<file path="config.mk">
export PLATFORM = ihp-sg13g2
export DESIGN_NAME = riscv_boot_sequencer
export DESIGN_NICKNAME = d
export VERILOG_FILES = /design/src/rtl/riscv_boot_sequencer.sv
export SDC_FILE = /design/constraint.sdc
export NUM_CORES = 1
export LEC_CHECK = 0
export BUFFER_PORTS_ARGS = -buffer_cell sg13g2_buf_2
export CORE_MARGIN = 20
export CORE_UTILIZATION = 50
export CTS_BUF_LIST = sg13g2_buf_2 sg13g2_buf_4 sg13g2_buf_8
export DETAILED_ROUTE_END_ITERATION = 8
export PLACE_DENSITY = 0.77
export SYNTH_ARGS = -nofsm -noshare
export SYNTH_HDL_FRONTEND = slang
export SYNTH_SLANG_ARGS = --single-unit
</file>
<file path="constraint.sdc">
create_clock -name clk -period 2.1 [get_ports clk]
set_input_delay 0.105 -clock clk [delete_from_list [all_inputs] [get_ports clk]]
set_output_delay 0.105 -clock clk [all_outputs]
set_load 0.03 [all_outputs]
</file>
<file path="src/rtl/riscv_boot_sequencer.sv">
// riscv_boot_sequencer: program loader and run supervisor for the RV32I datapath.
// It streams a program image into instruction memory while the core is held in
// reset, releases the core, then watches the PC for a branch-to-self halt or a
// watchdog timeout and reports the outcome and RUN cycle count.
//
// Ports:
//   clk, reset_n                     clock, async active-low reset
//   start, load_len                  begin load+run (IDLE/DONE only), word count
//   s_valid, s_data, s_ready         program word stream
//   imem_we, imem_addr, imem_wdata   instruction-memory write port (same-cycle)
//   core_reset_n, core_pc            datapath reset and observed PC
//   busy, done, halted, timeout      status (registered)
//   cycle_count, halt_pc             RUN cycle count, PC at halt
//   expected_sum, chk_err            only with BOOT_SEQ_CHECKSUM_EN defined
//
// Optional feature macro: BOOT_SEQ_CHECKSUM_EN (load checksum verification).
module riscv_boot_sequencer #(
  parameter int unsigned ADDR_WIDTH     = 8,
  parameter int unsigned CNT_WIDTH      = 16,
  parameter int unsigned TIMEOUT_CYCLES = 1000,
  parameter int unsigned HALT_REPEAT    = 2,
  parameter int unsigned RESET_HOLD     = 2
) (
  input  logic                  clk,
  input  logic                  reset_n,
  input  logic                  start,
  input  logic [ADDR_WIDTH:0]   load_len,
  input  logic                  s_valid,
  input  logic [31:0]           s_data,
  output logic                  s_ready,
  output logic                  imem_we,
  output logic [ADDR_WIDTH-1:0] imem_addr,
  output logic [31:0]           imem_wdata,
  output logic                  core_reset_n,
  input  logic [31:0]           core_pc,
  output logic                  busy,
  output logic                  done,
  output logic                  halted,
  output logic                  timeout,
  output logic [CNT_WIDTH-1:0]  cycle_count,
  output logic [31:0]           halt_pc
`ifdef BOOT_SEQ_CHECKSUM_EN
  ,
  input  logic [31:0]           expected_sum,
  output logic                  chk_err
`endif
);

  localparam int unsigned LEN_W  = ADDR_WIDTH + 1;
  localparam int unsigned DEPTH  = 1 << ADDR_WIDTH;
  localparam int unsigned HOLD_W = (RESET_HOLD > 1) ? $clog2(RESET_HOLD) : 1;
  localparam int unsigned REP_W  = $clog2(HALT_REPEAT + 1);
  localparam int unsigned CMP_W  = (CNT_WIDTH > 32) ? CNT_WIDTH : 32;

  typedef enum logic [2:0] {S_IDLE, S_LOAD, S_SETTLE, S_RUN, S_DONE} state_e;

  state_e               state_q, state_d;
  logic [LEN_W-1:0]     len_q, wcnt_q, len_sat;
  logic [HOLD_W-1:0]    hold_q;
  logic [CNT_WIDTH-1:0] cnt_q, cnt_inc;
  logic [31:0]          prev_pc_q, halt_pc_q;
  logic [REP_W-1:0]     rep_q, rep_nxt;
  logic                 first_q, busy_q, done_q, halted_q, timeout_q;
  logic                 start_ok, hs, last_word, hold_done, halt_hit, tmo_hit;
  logic                 chk_fail, chk_lock;

  // Datapath decode shared by next-state, output and register processes
  assign start_ok  = start && ((state_q == S_IDLE) || (state_q == S_DONE));
  assign len_sat   = (load_len > LEN_W'(DEPTH)) ? LEN_W'(DEPTH) : load_len;
  assign hs        = (state_q == S_LOAD) && s_valid;
  assign last_word = hs && ((wcnt_q + LEN_W'(1)) == len_q);
  assign hold_done = (hold_q == HOLD_W'(RESET_HOLD - 1));
  assign cnt_inc   = (&cnt_q) ? cnt_q : cnt_q + CNT_WIDTH'(1);
  // The first RUN cycle has no valid previous PC, so it never counts as a repeat
  assign rep_nxt   = (!first_q && (core_pc == prev_pc_q)) ? rep_q + REP_W'(1) : '0;
  assign halt_hit  = (state_q == S_RUN) && (rep_nxt == REP_W'(HALT_REPEAT));
  assign tmo_hit   = (state_q == S_RUN) && (CMP_W'(cnt_inc) == CMP_W'(TIMEOUT_CYCLES));

`ifdef BOOT_SEQ_CHECKSUM_EN
  logic [31:0] sum_q, exp_q, sum_nxt;
  logic        chk_err_q;
  assign sum_nxt  = sum_q + s_data;
  assign chk_fail = (last_word && (sum_nxt != exp_q)) ||
                    (start_ok && (len_sat == '0) && (expected_sum != 32'd0));
  assign chk_lock = chk_err_q;
  assign chk_err  = chk_err_q;
`else
  assign chk_fail = 1'b0;
  assign chk_lock = 1'b0;
`endif

  // State register
  always_ff @(posedge clk or negedge reset_n) begin
    if (!reset_n) state_q <= S_IDLE;
    else          state_q <= state_d;
  end

  // Next-state logic
  always_comb begin
    state_d = state_q;
    case (state_q)
      S_IDLE, S_DONE: begin
        if (start_ok) begin
          if (chk_fail)              state_d = S_DONE;
          else if (len_sat == '0)    state_d = S_SETTLE;
          else                       state_d = S_LOAD;
        end
      end
      S_LOAD:   if (last_word) state_d = chk_fail ? S_DONE : S_SETTLE;
      S_SETTLE: if (hold_done) state_d = S_RUN;
      S_RUN:    if (halt_hit || tmo_hit) state_d = S_DONE;
      default:  state_d = S_IDLE;
    endcase
  end

  // Outputs decoded from registered state and the word counter
  always_comb begin
    s_ready      = (state_q == S_LOAD);
    imem_we      = hs;
    imem_addr    = wcnt_q[ADDR_WIDTH-1:0];
    imem_wdata   = hs ? s_data : 32'd0;
    // A checksum failure parks in DONE without ever releasing the core
    core_reset_n = (state_q == S_RUN) || ((state_q == S_DONE) && !chk_lock);
  end

  // Counters, PC tracking and registered status
  always_ff @(posedge clk or negedge reset_n) begin
    if (!reset_n) begin
      len_q     <= '0;
      wcnt_q    <= '0;
      hold_q    <= '0;
      cnt_q     <= '0;
      prev_pc_q <= '0;
      rep_q     <= '0;
      first_q   <= 1'b0;
      busy_q    <= 1'b0;
      done_q    <= 1'b0;
      halted_q  <= 1'b0;
      timeout_q <= 1'b0;
      halt_pc_q <= '0;
    end else begin
      busy_q <= (state_d == S_LOAD) || (state_d == S_SETTLE) || (state_d == S_RUN);
      done_q <= (state_d == S_DONE);
      hold_q <= ((state_q == S_SETTLE) && !hold_done) ? hold_q + HOLD_W'(1) : '0;
      if (start_ok) begin
        len_q     <= len_sat;
        wcnt_q    <= '0;
        cnt_q     <= '0;
        halt_pc_q <= '0;
        halted_q  <= 1'b0;
        timeout_q <= 1'b0;
      end
      if (hs) wcnt_q <= wcnt_q + LEN_W'(1);
      if (state_q == S_SETTLE) begin
        first_q <= 1'b1;
        rep_q   <= '0;
      end
      if (state_q == S_RUN) begin
        cnt_q     <= cnt_inc;
        prev_pc_q <= core_pc;
        rep_q     <= rep_nxt;
        first_q   <= 1'b0;
        // Halt takes priority over a simultaneous watchdog expiry
        if (halt_hit) begin
          halted_q  <= 1'b1;
          halt_pc_q <= core_pc;
        end else if (tmo_hit) begin
          timeout_q <= 1'b1;
        end
      end
    end
  end

`ifdef BOOT_SEQ_CHECKSUM_EN
  // Running sum of loaded words and the reference latched at start
  always_ff @(posedge clk or negedge reset_n) begin
    if (!reset_n) begin
      sum_q     <= '0;
      exp_q     <= '0;
      chk_err_q <= 1'b0;
    end else begin
      if (start_ok) begin
        sum_q     <= '0;
        exp_q     <= expected_sum;
        chk_err_q <= chk_fail;
      end else if (chk_fail) begin
        chk_err_q <= 1'b1;
      end
      if (hs) sum_q <= sum_nxt;
    end
  end
`endif

  assign busy        = busy_q;
  assign done        = done_q;
  assign halted      = halted_q;
  assign timeout     = timeout_q;
  assign cycle_count = cnt_q;
  assign halt_pc     = halt_pc_q;

endmodule

</file>
==> flow_summary.json, run 1 <==
{
  "synth.cell_area_um2": 10300,
  "p_leak_uw": 0.569,
  "clock_latency_ns": 0.23,
  "peakVddDrop_uv": 7850,
  "finClkSkew_ns": 0.00870,
  "drt_pass1_iterations": 4,
  "final_common_cell": "buf_2",
  "finalSetupViolCount": 0,
  "final_cell_mix": "buf_2, dfrbpq_1, nand2_1",
  "drv_fanout": 1,
  "use_metal2_pct": 22.3,
  "h-tree-depth": 4,
  "violations": "fanout limit",
  "grt_overflow": 0,
  "grt_pass1_wl_um": 34400,
  "cp-end-kind": "flip-flop",
  "num_vias": 4836,
  "postLayoutCellArea_um2": 12200,
  "min_period_ns": 1.72,
  "hold_viol": 0,
  "routed_wl_um": 22500,
  "wire_per_inst_um": 28.1,
  "grt.busiest_layer": "Metal2",
  "grt_max_degree": 17,
  "synth_warnings": 1,
  "hold_buffers": 0,
  "path_max_fanout": 8,
  "cts.path.max_buffers": 2,
  "multi_input_area_um2": 4510,
  "final_net_count": 878,
  "synth_nets": 681,
  "cts_buffers": 17,
  "portBuffers": 171,
  "clk_pin_slew_ns": 0.04,
  "drive_above_1_share_pct": 24.7,
  "root_buffer": "buf_8",
  "slowest_delay_ns": 0.29,
  "maxCapViolCount": 0,
  "synth_top_area_share_pct": 51.3,
  "dieArea_um2": 33700,
  "period_share_pct": 81.8,
  "crit_arrival_ns": 1.82,
  "core_region_area_um2": 20000,
  "hpwl_um": 18700,
  "n_tap_cell": 0,
  "rows": 37,
  "drt_iter0_markers": 248,
  "regArea_um2": 5290,
  "synth_area_per_cell_um2": 17.1,
  "start_util_pct": 51.5,
  "rsz0062_at_grt": "false",
  "crit_chain": "nand3b_1 -> nor4_2 -> nand4_1 -> nor2_2 -> buf_1 -> o21ai_1",
  "place_congestion": 0.598,
  "tns_ns": 0,
  "cts_resized": 0,
  "cp_slowest_cell": "nand3b_1",
  "status": "finished, violations left",
  "place_area_um2": 11800,
  "ios": 172,
  "numClockSinks": 108,
  "globalRoutemetal4Util_pct": 0.0670,
  "p_per_area_nw_per_um2": 537,
  "synth_top_cell_by_area": "dfrbpq_1",
  "synth_area_leaders": "dfrbpq_1, mux2_1, nand2_1, o21ai_1, xnor2_1",
  "syn_to_final_growth_pct": 18.7,
  "cts_tree": "built",
  "fin_total_pwr_uw": 6570,
  "grt_pass1_vias": 4918,
  "postRouteAntennaNets": 0,
  "cts_setup_buffers": 0,
  "drc": 0,
  "ys_seq_elements": 108,
  "grtUsageTotal_pct": 8.91,
  "start_kind": "flip-flop",
  "ys_seq_area_share_pct": 51.3,
  "die_width_um": 184,
  "cp.required_ns": 2.21,
  "clock.fmax_mhz": 582,
  "final_util_pct": 61.2,
  "antenna_cells": 0,
  "tightestPinTransition_ns": 0.350,
  "grt_antenna_before_repair": 0,
  "use_metal3_pct": 14.2,
  "fp.dieH_um": 184,
  "synth_cell_types": 28,
  "report.final.slew_viol_count": 0,
  "hold_path.class": "input pin to flip-flop",
  "via_per_inst": 6.02,
  "crit_type": "flip-flop to flip-flop",
  "maxSlewHeadroom_pct": 86.0,
  "fillers": 1012,
  "netlist_instances": 604
}
## final timing paths
kind                              from  slack (ns)          end  depth (start not counted)
min in group asynchronous      reset_n        0.12  halt_pc[10]                          1
hold / removal             core_pc[24]        0.05  halt_pc[24]                          3
setup reg to reg            state_q[1]        0.38  halt_pc[27]                          6
max in group asynchronous      reset_n        1.24  halt_pc[26]                          4
setup / recovery            state_q[1]        0.38  halt_pc[27]                          6
hold reg to reg              hold_done        0.26    hold_done                          1
## flip-flops by register name (all words and copies together) (netlist names)
register,flops
halt_pc,32
prev_pc_q,32
cycle_count,16
len_q,9
wcnt_q,9
rep_q,2
state_q,2
busy,1
done,1
first_q,1
halted,1
hold_done,1
timeout,1
## cell families after synthesis
group,count (synthesis),synth area share (%)
AOI/OAI and AO/OA,87,8.06
xor gates and xnor gates,32,4.51
buffers and inverters,58,4.91
DFF,108,51.3
muxes,38,6.69
and+or+nand+nor,281,24.5
## per-layer routing
| layer | wire length (um) | up-vias |
|---|---|---|
| Metal5 | 27 | - |
| Metal4 | 605 | 2 |
| Metal2 | 11600 | 2183 |
| Metal3 | 10300 | 115 |
| Metal1 | - | 2536 |
## cells in the mapped netlist, drive strengths merged
cell    number
dfrbpq     108
nand2       93
o21ai       63
buf         48
and2        41
nand2b      40
mux2        38
xnor2       28
nor2        23
nand4       19
nand3       14
nor3        14
nor4        14
a21oi       13
inv         10
nand3b       7
and4         6
and3         5
a21o         4
a221oi       4
nor2b        4
xor2         4
a22oi        3
or2          1
## where the power goes
group	switching (uW)	internal [uW]	total, uW
sequential	243	3460	3710
clock	479	596	1080
combinational	950	837	1790
total	1670	4900	6570
## worst max-delay path: cells and delay by family, from the launching register on
kind                   cells  cell delay [ns]
and+or+nand+nor            4             1.01
AOI/OAI and AO/OA          1             0.12
DFF                        1             0.23
buffers and inverters      1             0.24
## through the flow
stage / std cells / hold slack, ns / worst slack, ns
2_1_floorplan: 604 / 0.187 / 0.653
6_report: 803 / 0.0538 / 0.383
4_1_cts: 803 / 0.0403 / 0.400
3_3_place_gp: 782 / 0.255 / 0.484
5_1_grt: 803 / 0.0353 / 0.274
3_5_place_dp: 782 / 0.255 / 0.422
## cell type report
class                      count  share of cell area, %
sequential                   108                   43.2
inverter                      10                  0.445
clock buffer                  17                   3.28
multi-input combinational    438                   36.8
clock inverter                 4                  0.178
timing repair buffer         226                   16.0
No activity file was read; power rests on OpenSTA's default activity.
==> run 2, diff against run 1 <==
--- a/config.mk
+++ b/config.mk
@@ -7,10 +7,10 @@
 export LEC_CHECK = 0
 export BUFFER_PORTS_ARGS = -buffer_cell sg13g2_buf_2
 export CORE_MARGIN = 20
-export CORE_UTILIZATION = 50
+export CORE_UTILIZATION = 49
 export CTS_BUF_LIST = sg13g2_buf_2 sg13g2_buf_4 sg13g2_buf_8
 export DETAILED_ROUTE_END_ITERATION = 8
-export PLACE_DENSITY = 0.77
+export PLACE_DENSITY = 0.79
 export SYNTH_ARGS = -nofsm -noshare
 export SYNTH_HDL_FRONTEND = slang
 export SYNTH_SLANG_ARGS = --single-unit
==> constraint.sdc (replaced) <==
create_clock -name clk -period 1.5 [get_ports clk]
set_input_delay 0.075 -clock clk [delete_from_list [all_inputs] [get_ports clk]]
set_output_delay 0.075 -clock clk [all_outputs]
set_load 0.03 [all_outputs]
==> flow_summary.json, run 2 (synthesized netlist as in run 1, its figures left out) <==
{
  "slowest_delay_ns": 0.19,
  "portBuffers": 171,
  "violations": "fanout limit",
  "start_kind": "flip-flop",
  "drt_pass1_iterations": 5,
  "num_vias": 5055,
  "clock.fmax_mhz": 671,
  "status": "finished, violations left",
  "crit_chain": "xnor2_1 -> nand4_1 -> nor4_2 -> nand4_1 -> nor2_2 -> buf_2 -> buf_8 -> buf_1 -> o21ai_1",
  "grt_pass1_vias": 5044,
  "wire_per_inst_um": 27.9,
  "crit_type": "flip-flop to flip-flop",
  "final_util_pct": 62.8,
  "final_net_count": 916,
  "period_share_pct": 99.4,
  "core_region_area_um2": 20200,
  "grt_overflow": 0,
  "cp.required_ns": 1.61,
  "cts.path.max_buffers": 2,
  "cts_tree": "built",
  "routed_wl_um": 23400,
  "hold_viol": 0,
  "finClkSkew_ns": 0.00392,
  "via_per_inst": 6.01,
  "maxCapViolCount": 0,
  "antenna_cells": 0,
  "hold_buffers": 0,
  "path_max_fanout": 3,
  "drc": 0,
  "crit_family": "simple AND/OR/NAND/NOR gates",
  "finalSetupViolCount": 0,
  "crit_top_cell": "nand4_1",
  "drive_above_1_share_pct": 26.5,
  "ios": 172,
  "p_per_area_nw_per_um2": 737,
  "drv_fanout": 1,
  "postRouteAntennaNets": 0,
  "numClockSinks": 108,
  "crit_start": "prev_pc_q[15]",
  "tightestPinTransition_ns": 0.307,
  "final_cell_mix": "buf_2, dfrbpq_1, nand2_1",
  "peakVddDrop_uv": 14000,
  "p_leak_uw": 0.554,
  "cp.buffers_inverters": 3,
  "report.final.slew_viol_count": 0,
  "clock_latency_ns": 0.23,
  "rows": 37,
  "r2r-start": "prev_pc_q[15]",
  "h-tree-depth": 4,
  "crit_arrival_ns": 1.60,
  "hold_path.class": "input pin to flip-flop",
  "maxSlewHeadroom_pct": 87.8,
  "root_buffer": "buf_8",
  "dieArea_um2": 34200,
  "syn_to_final_growth_pct": 23.2,
  "cts_buffers": 17,
  "fp.dieH_um": 185,
  "n_tap_cell": 0,
  "final_common_cell": "buf_2",
  "cp_slowest_cell": "dfrbpq_2",
  "clk_pin_slew_ns": 0.03,
  "grt_antenna_before_repair": 0,
  "hold_ws_ns": 0.0214,
  "drt_iter0_markers": 249,
  "cp-end-kind": "flip-flop",
  "grt_pass1_wl_um": 35100,
  "hpwl_um": 19300,
  "grtUsageTotal_pct": 8.93,
  "die_width_um": 185,
  "grt_max_degree": 17,
  "worstHoldStart": "core_pc[23]",
  "place_congestion": 0.550,
  "min_period_ns": 1.49,
  "rsz0062_at_grt": "true",
  "start_util_pct": 51.0
}
==> run 2: power by group <==
group	total, uW	internal (uW)	switching [uW]
Clock	1530	835	691
Combinational	2670	1250	1430
Sequential	5160	4850	310
==> run 2: area by class of cell <==
type                            count  area, um2
Timing Repair Buffer              264       2350
Clock buffer                       17        401
Inverter                           10       56.2
Multi-Input combinational cell    438       4570
Sequential cell                   108       5290
Fill cell                        1014       7520
Clock inverter                      4       21.8
==> run 2: timing repair <==
item / CTS / global route
endpoints found under the setup margin: 38 / 58
pin swaps: 1 / 10
resized for setup: 1 / 26
endpoints found under the hold margin: 0 / 0
setup buffers: 2 / 9
gates cloned: 0 / 0
==> run 2: path summary, 6_finish.rpt <==
kind	to	slack (ns)	cells past startpoint
hold reg to reg	hold_done	0.25	1
hold / removal	halt_pc[23]	0.02	3
max in group asynchronous	cycle_count[6]	0.93	3
setup / recovery	halt_pc[28]	0.009	9
setup reg to reg	halt_pc[28]	0.009	9
min in group asynchronous	prev_pc_q[23]	0.22	2
==> run 2: stage by stage <==
| step | setup TNS (ns) | setup slack (ns) | total power (uW) | std cells | area (um2) |
|---|---|---|---|---|---|
| after floorplan | 0 | 0.0534 | 7010 | 604 | 10300 |
| after global placement | 0 | 0.0981 | 7650 | 809 | 12000 |
| after detailed placement | -0.0444 | -0.0157 | 7760 | 809 | 12000 |
| after CTS | -0.000607 | -0.000607 | 9300 | 832 | 12500 |
| after global routing | -0.699 | -0.0601 | 9750 | 841 | 12700 |
| final | 0 | 0.00909 | 9360 | 841 | 12700 |
==> run 2: per-layer routing <==
layer | routed length (um) | vias up | global-route usage, %
Metal2 | 12000 | 2289 | 22.2
Metal4 | 818 | 0 | 0.0530
Metal1 | - | 2617 | -
Metal3 | 10600 | 149 | 14.3
Metal5 | 0 | - | 0
==> run 2: worst min-delay path, stage by stage <==
cell and delay (ns):
buf_2 0.07, nand2_1 0.04, o21ai_1 0.04
==> run 3, diff against run 2 <==
--- a/config.mk
+++ b/config.mk
@@ -7,10 +7,10 @@
 export LEC_CHECK = 0
 export BUFFER_PORTS_ARGS = -buffer_cell sg13g2_buf_2
 export CORE_MARGIN = 20
-export CORE_UTILIZATION = 49
+export CORE_UTILIZATION = 50
 export CTS_BUF_LIST = sg13g2_buf_2 sg13g2_buf_4 sg13g2_buf_8
 export DETAILED_ROUTE_END_ITERATION = 8
-export PLACE_DENSITY = 0.79
+export PLACE_DENSITY = 0.77
 export SYNTH_ARGS = -nofsm -noshare
 export SYNTH_HDL_FRONTEND = slang
 export SYNTH_SLANG_ARGS = --single-unit
==> constraint.sdc (replaced) <==
create_clock -name clk -period 1.74 [get_ports clk]
set_input_delay 0.087 -clock clk [delete_from_list [all_inputs] [get_ports clk]]
set_output_delay 0.087 -clock clk [all_outputs]
set_load 0.03 [all_outputs]
==> flow_summary.json, run 3 (synthesized netlist as in run 1, its figures left out) <==
{
  "p_leak_uw": 0.558,
  "report.final.slew_viol_count": 0,
  "core_region_area_um2": 20000,
  "period_share_pct": 92.2,
  "hold_buffers": 0,
  "drt_pass1_iterations": 4,
  "regArea_um2": 5290,
  "crit_top_cell": "nand4_1",
  "grtUsageTotal_pct": 8.80,
  "dp_worst_setup_slack_ns": 0.108,
  "fillers": 1032,
  "grt_pass1_vias": 4811,
  "timing.final.ws_setup_ns": 0.136,
  "cts.path.max_buffers": 2,
  "place_congestion": 0.598,
  "numClockSinks": 108,
  "wire_per_inst_um": 28.1,
  "start_kind": "flip-flop",
  "hpwl_um": 18600,
  "start_util_pct": 51.5,
  "slowest_delay_ns": 0.27,
  "crit_chain": "xnor2_1 -> nand4_1 -> nor4_2 -> nand4_1 -> nor2_2 -> buf_8 -> buf_1 -> o21ai_1",
  "path_max_fanout": 7,
  "num_vias": 4933,
  "ios": 172,
  "drc": 0,
  "instances_no_fill": 810,
  "maxSlewHeadroom_pct": 88.0,
  "clock.fmax_mhz": 623,
  "crit_type": "flip-flop to flip-flop",
  "status": "finished, violations left",
  "drt_iter0_markers": 346,
  "finClkSkew_ns": 0.00424,
  "h-tree-depth": 4,
  "dieArea_um2": 33700,
  "grt_max_degree": 17,
  "postLayoutCellArea_um2": 12300,
  "routed_wl_um": 22800,
  "cts_buffers": 17,
  "postRouteAntennaNets": 0,
  "antenna_cells": 0,
  "violations": "fanout limit",
  "drv_fanout": 1,
  "crit_arrival_ns": 1.71,
  "drive_above_1_share_pct": 24.3,
  "final_net_count": 885,
  "grt_pass1_wl_um": 33700,
  "rows": 37,
  "final_cell_mix": "buf_2, dfrbpq_1, nand2_1",
  "finalSetupViolCount": 0,
  "multi_input_area_um2": 4510,
  "cts_tree": "built",
  "min_period_ns": 1.60,
  "grt_antenna_before_repair": 0,
  "hold_path.class": "input pin to flip-flop",
  "final_common_cell": "buf_2",
  "placed_cells": 787,
  "hold_viol": 0,
  "via_per_inst": 6.09,
  "syn_to_final_growth_pct": 19.4,
  "tightestPinTransition_ns": 0.301,
  "die_width_um": 184,
  "grt_overflow": 0,
  "cp_slowest_cell": "nand4_1",
  "maxCapViolCount": 0,
  "root_buffer": "buf_8",
  "p_per_area_nw_per_um2": 647,
  "cp-end-kind": "flip-flop",
  "clock_latency_ns": 0.23,
  "clk_pin_slew_ns": 0.03,
  "peakVddDrop_uv": 7350,
  "fin_total_pwr_uw": 7950,
  "portBuffers": 171,
  "hold_ws_ns": 0.0334,
  "n_tap_cell": 0,
  "place_area_um2": 11800,
  "fp.dieH_um": 184,
  "cp.required_ns": 1.84
}
-- run 3: where the power goes --
part           switching, uW  internal [uW]
sequential               294           4180
clock                    582            719
combinational           1160           1020
-- run 3: area by class of cell --
cell class | count | share of cell area [%]
clock buffers | 17 | 3.26
clock inverters | 4 | 0.177
inverters | 10 | 0.443
multi-input cells | 438 | 36.6
flip-flops and latches | 108 | 43.0
repair buffers | 233 | 16.5
-- run 3: per-stage QoR --
stage,TNS [ns],utilization (%)
finish,0,61.5
global route,-0.192,61.5
CTS,0,61.3
detailed placement,0,59.2
global placement,0,59.2
floorplan,0,-
-- run 3: what timing repair did --
item	4_1_cts	5_1_grt
gates resized for setup	0	1
setup buffers	0	2
endpoints found under the setup margin	0	32
-- run 3: worst paths after layout --
path / from / end / slack (ns) / cells after the start
max: prev_pc_q[9] / halt_pc[25] / 0.14 / 8
min: core_pc[4] / halt_pc[4] / 0.03 / 3
max reg2reg: prev_pc_q[9] / halt_pc[25] / 0.14 / 8
min reg2reg: hold_done / hold_done / 0.27 / 1
max in group asynchronous: reset_n / cycle_count[3] / 1.06 / 4
min in group asynchronous: reset_n / halt_pc[9] / 0.10 / 1
-- run 3: critical path, delay by kind of cell, from the launching register on --
kind | cells | cell delay, ns
simple gates | 4 | 0.75
buf+inv | 2 | 0.26
compound gates | 1 | 0.11
flops | 1 | 0.20
xor+xnor | 1 | 0.15
-- run 3: layer usage --
| metal | vias up | wire [um] | track usage, % |
|---|---|---|---|
| Metal4 | 2 | 613 | 0.0134 |
| Metal3 | 127 | 10400 | 13.9 |
| Metal2 | 2263 | 11800 | 22.2 |
| Metal1 | 2541 | - | - |
| Metal5 | - | 7 | 0 |
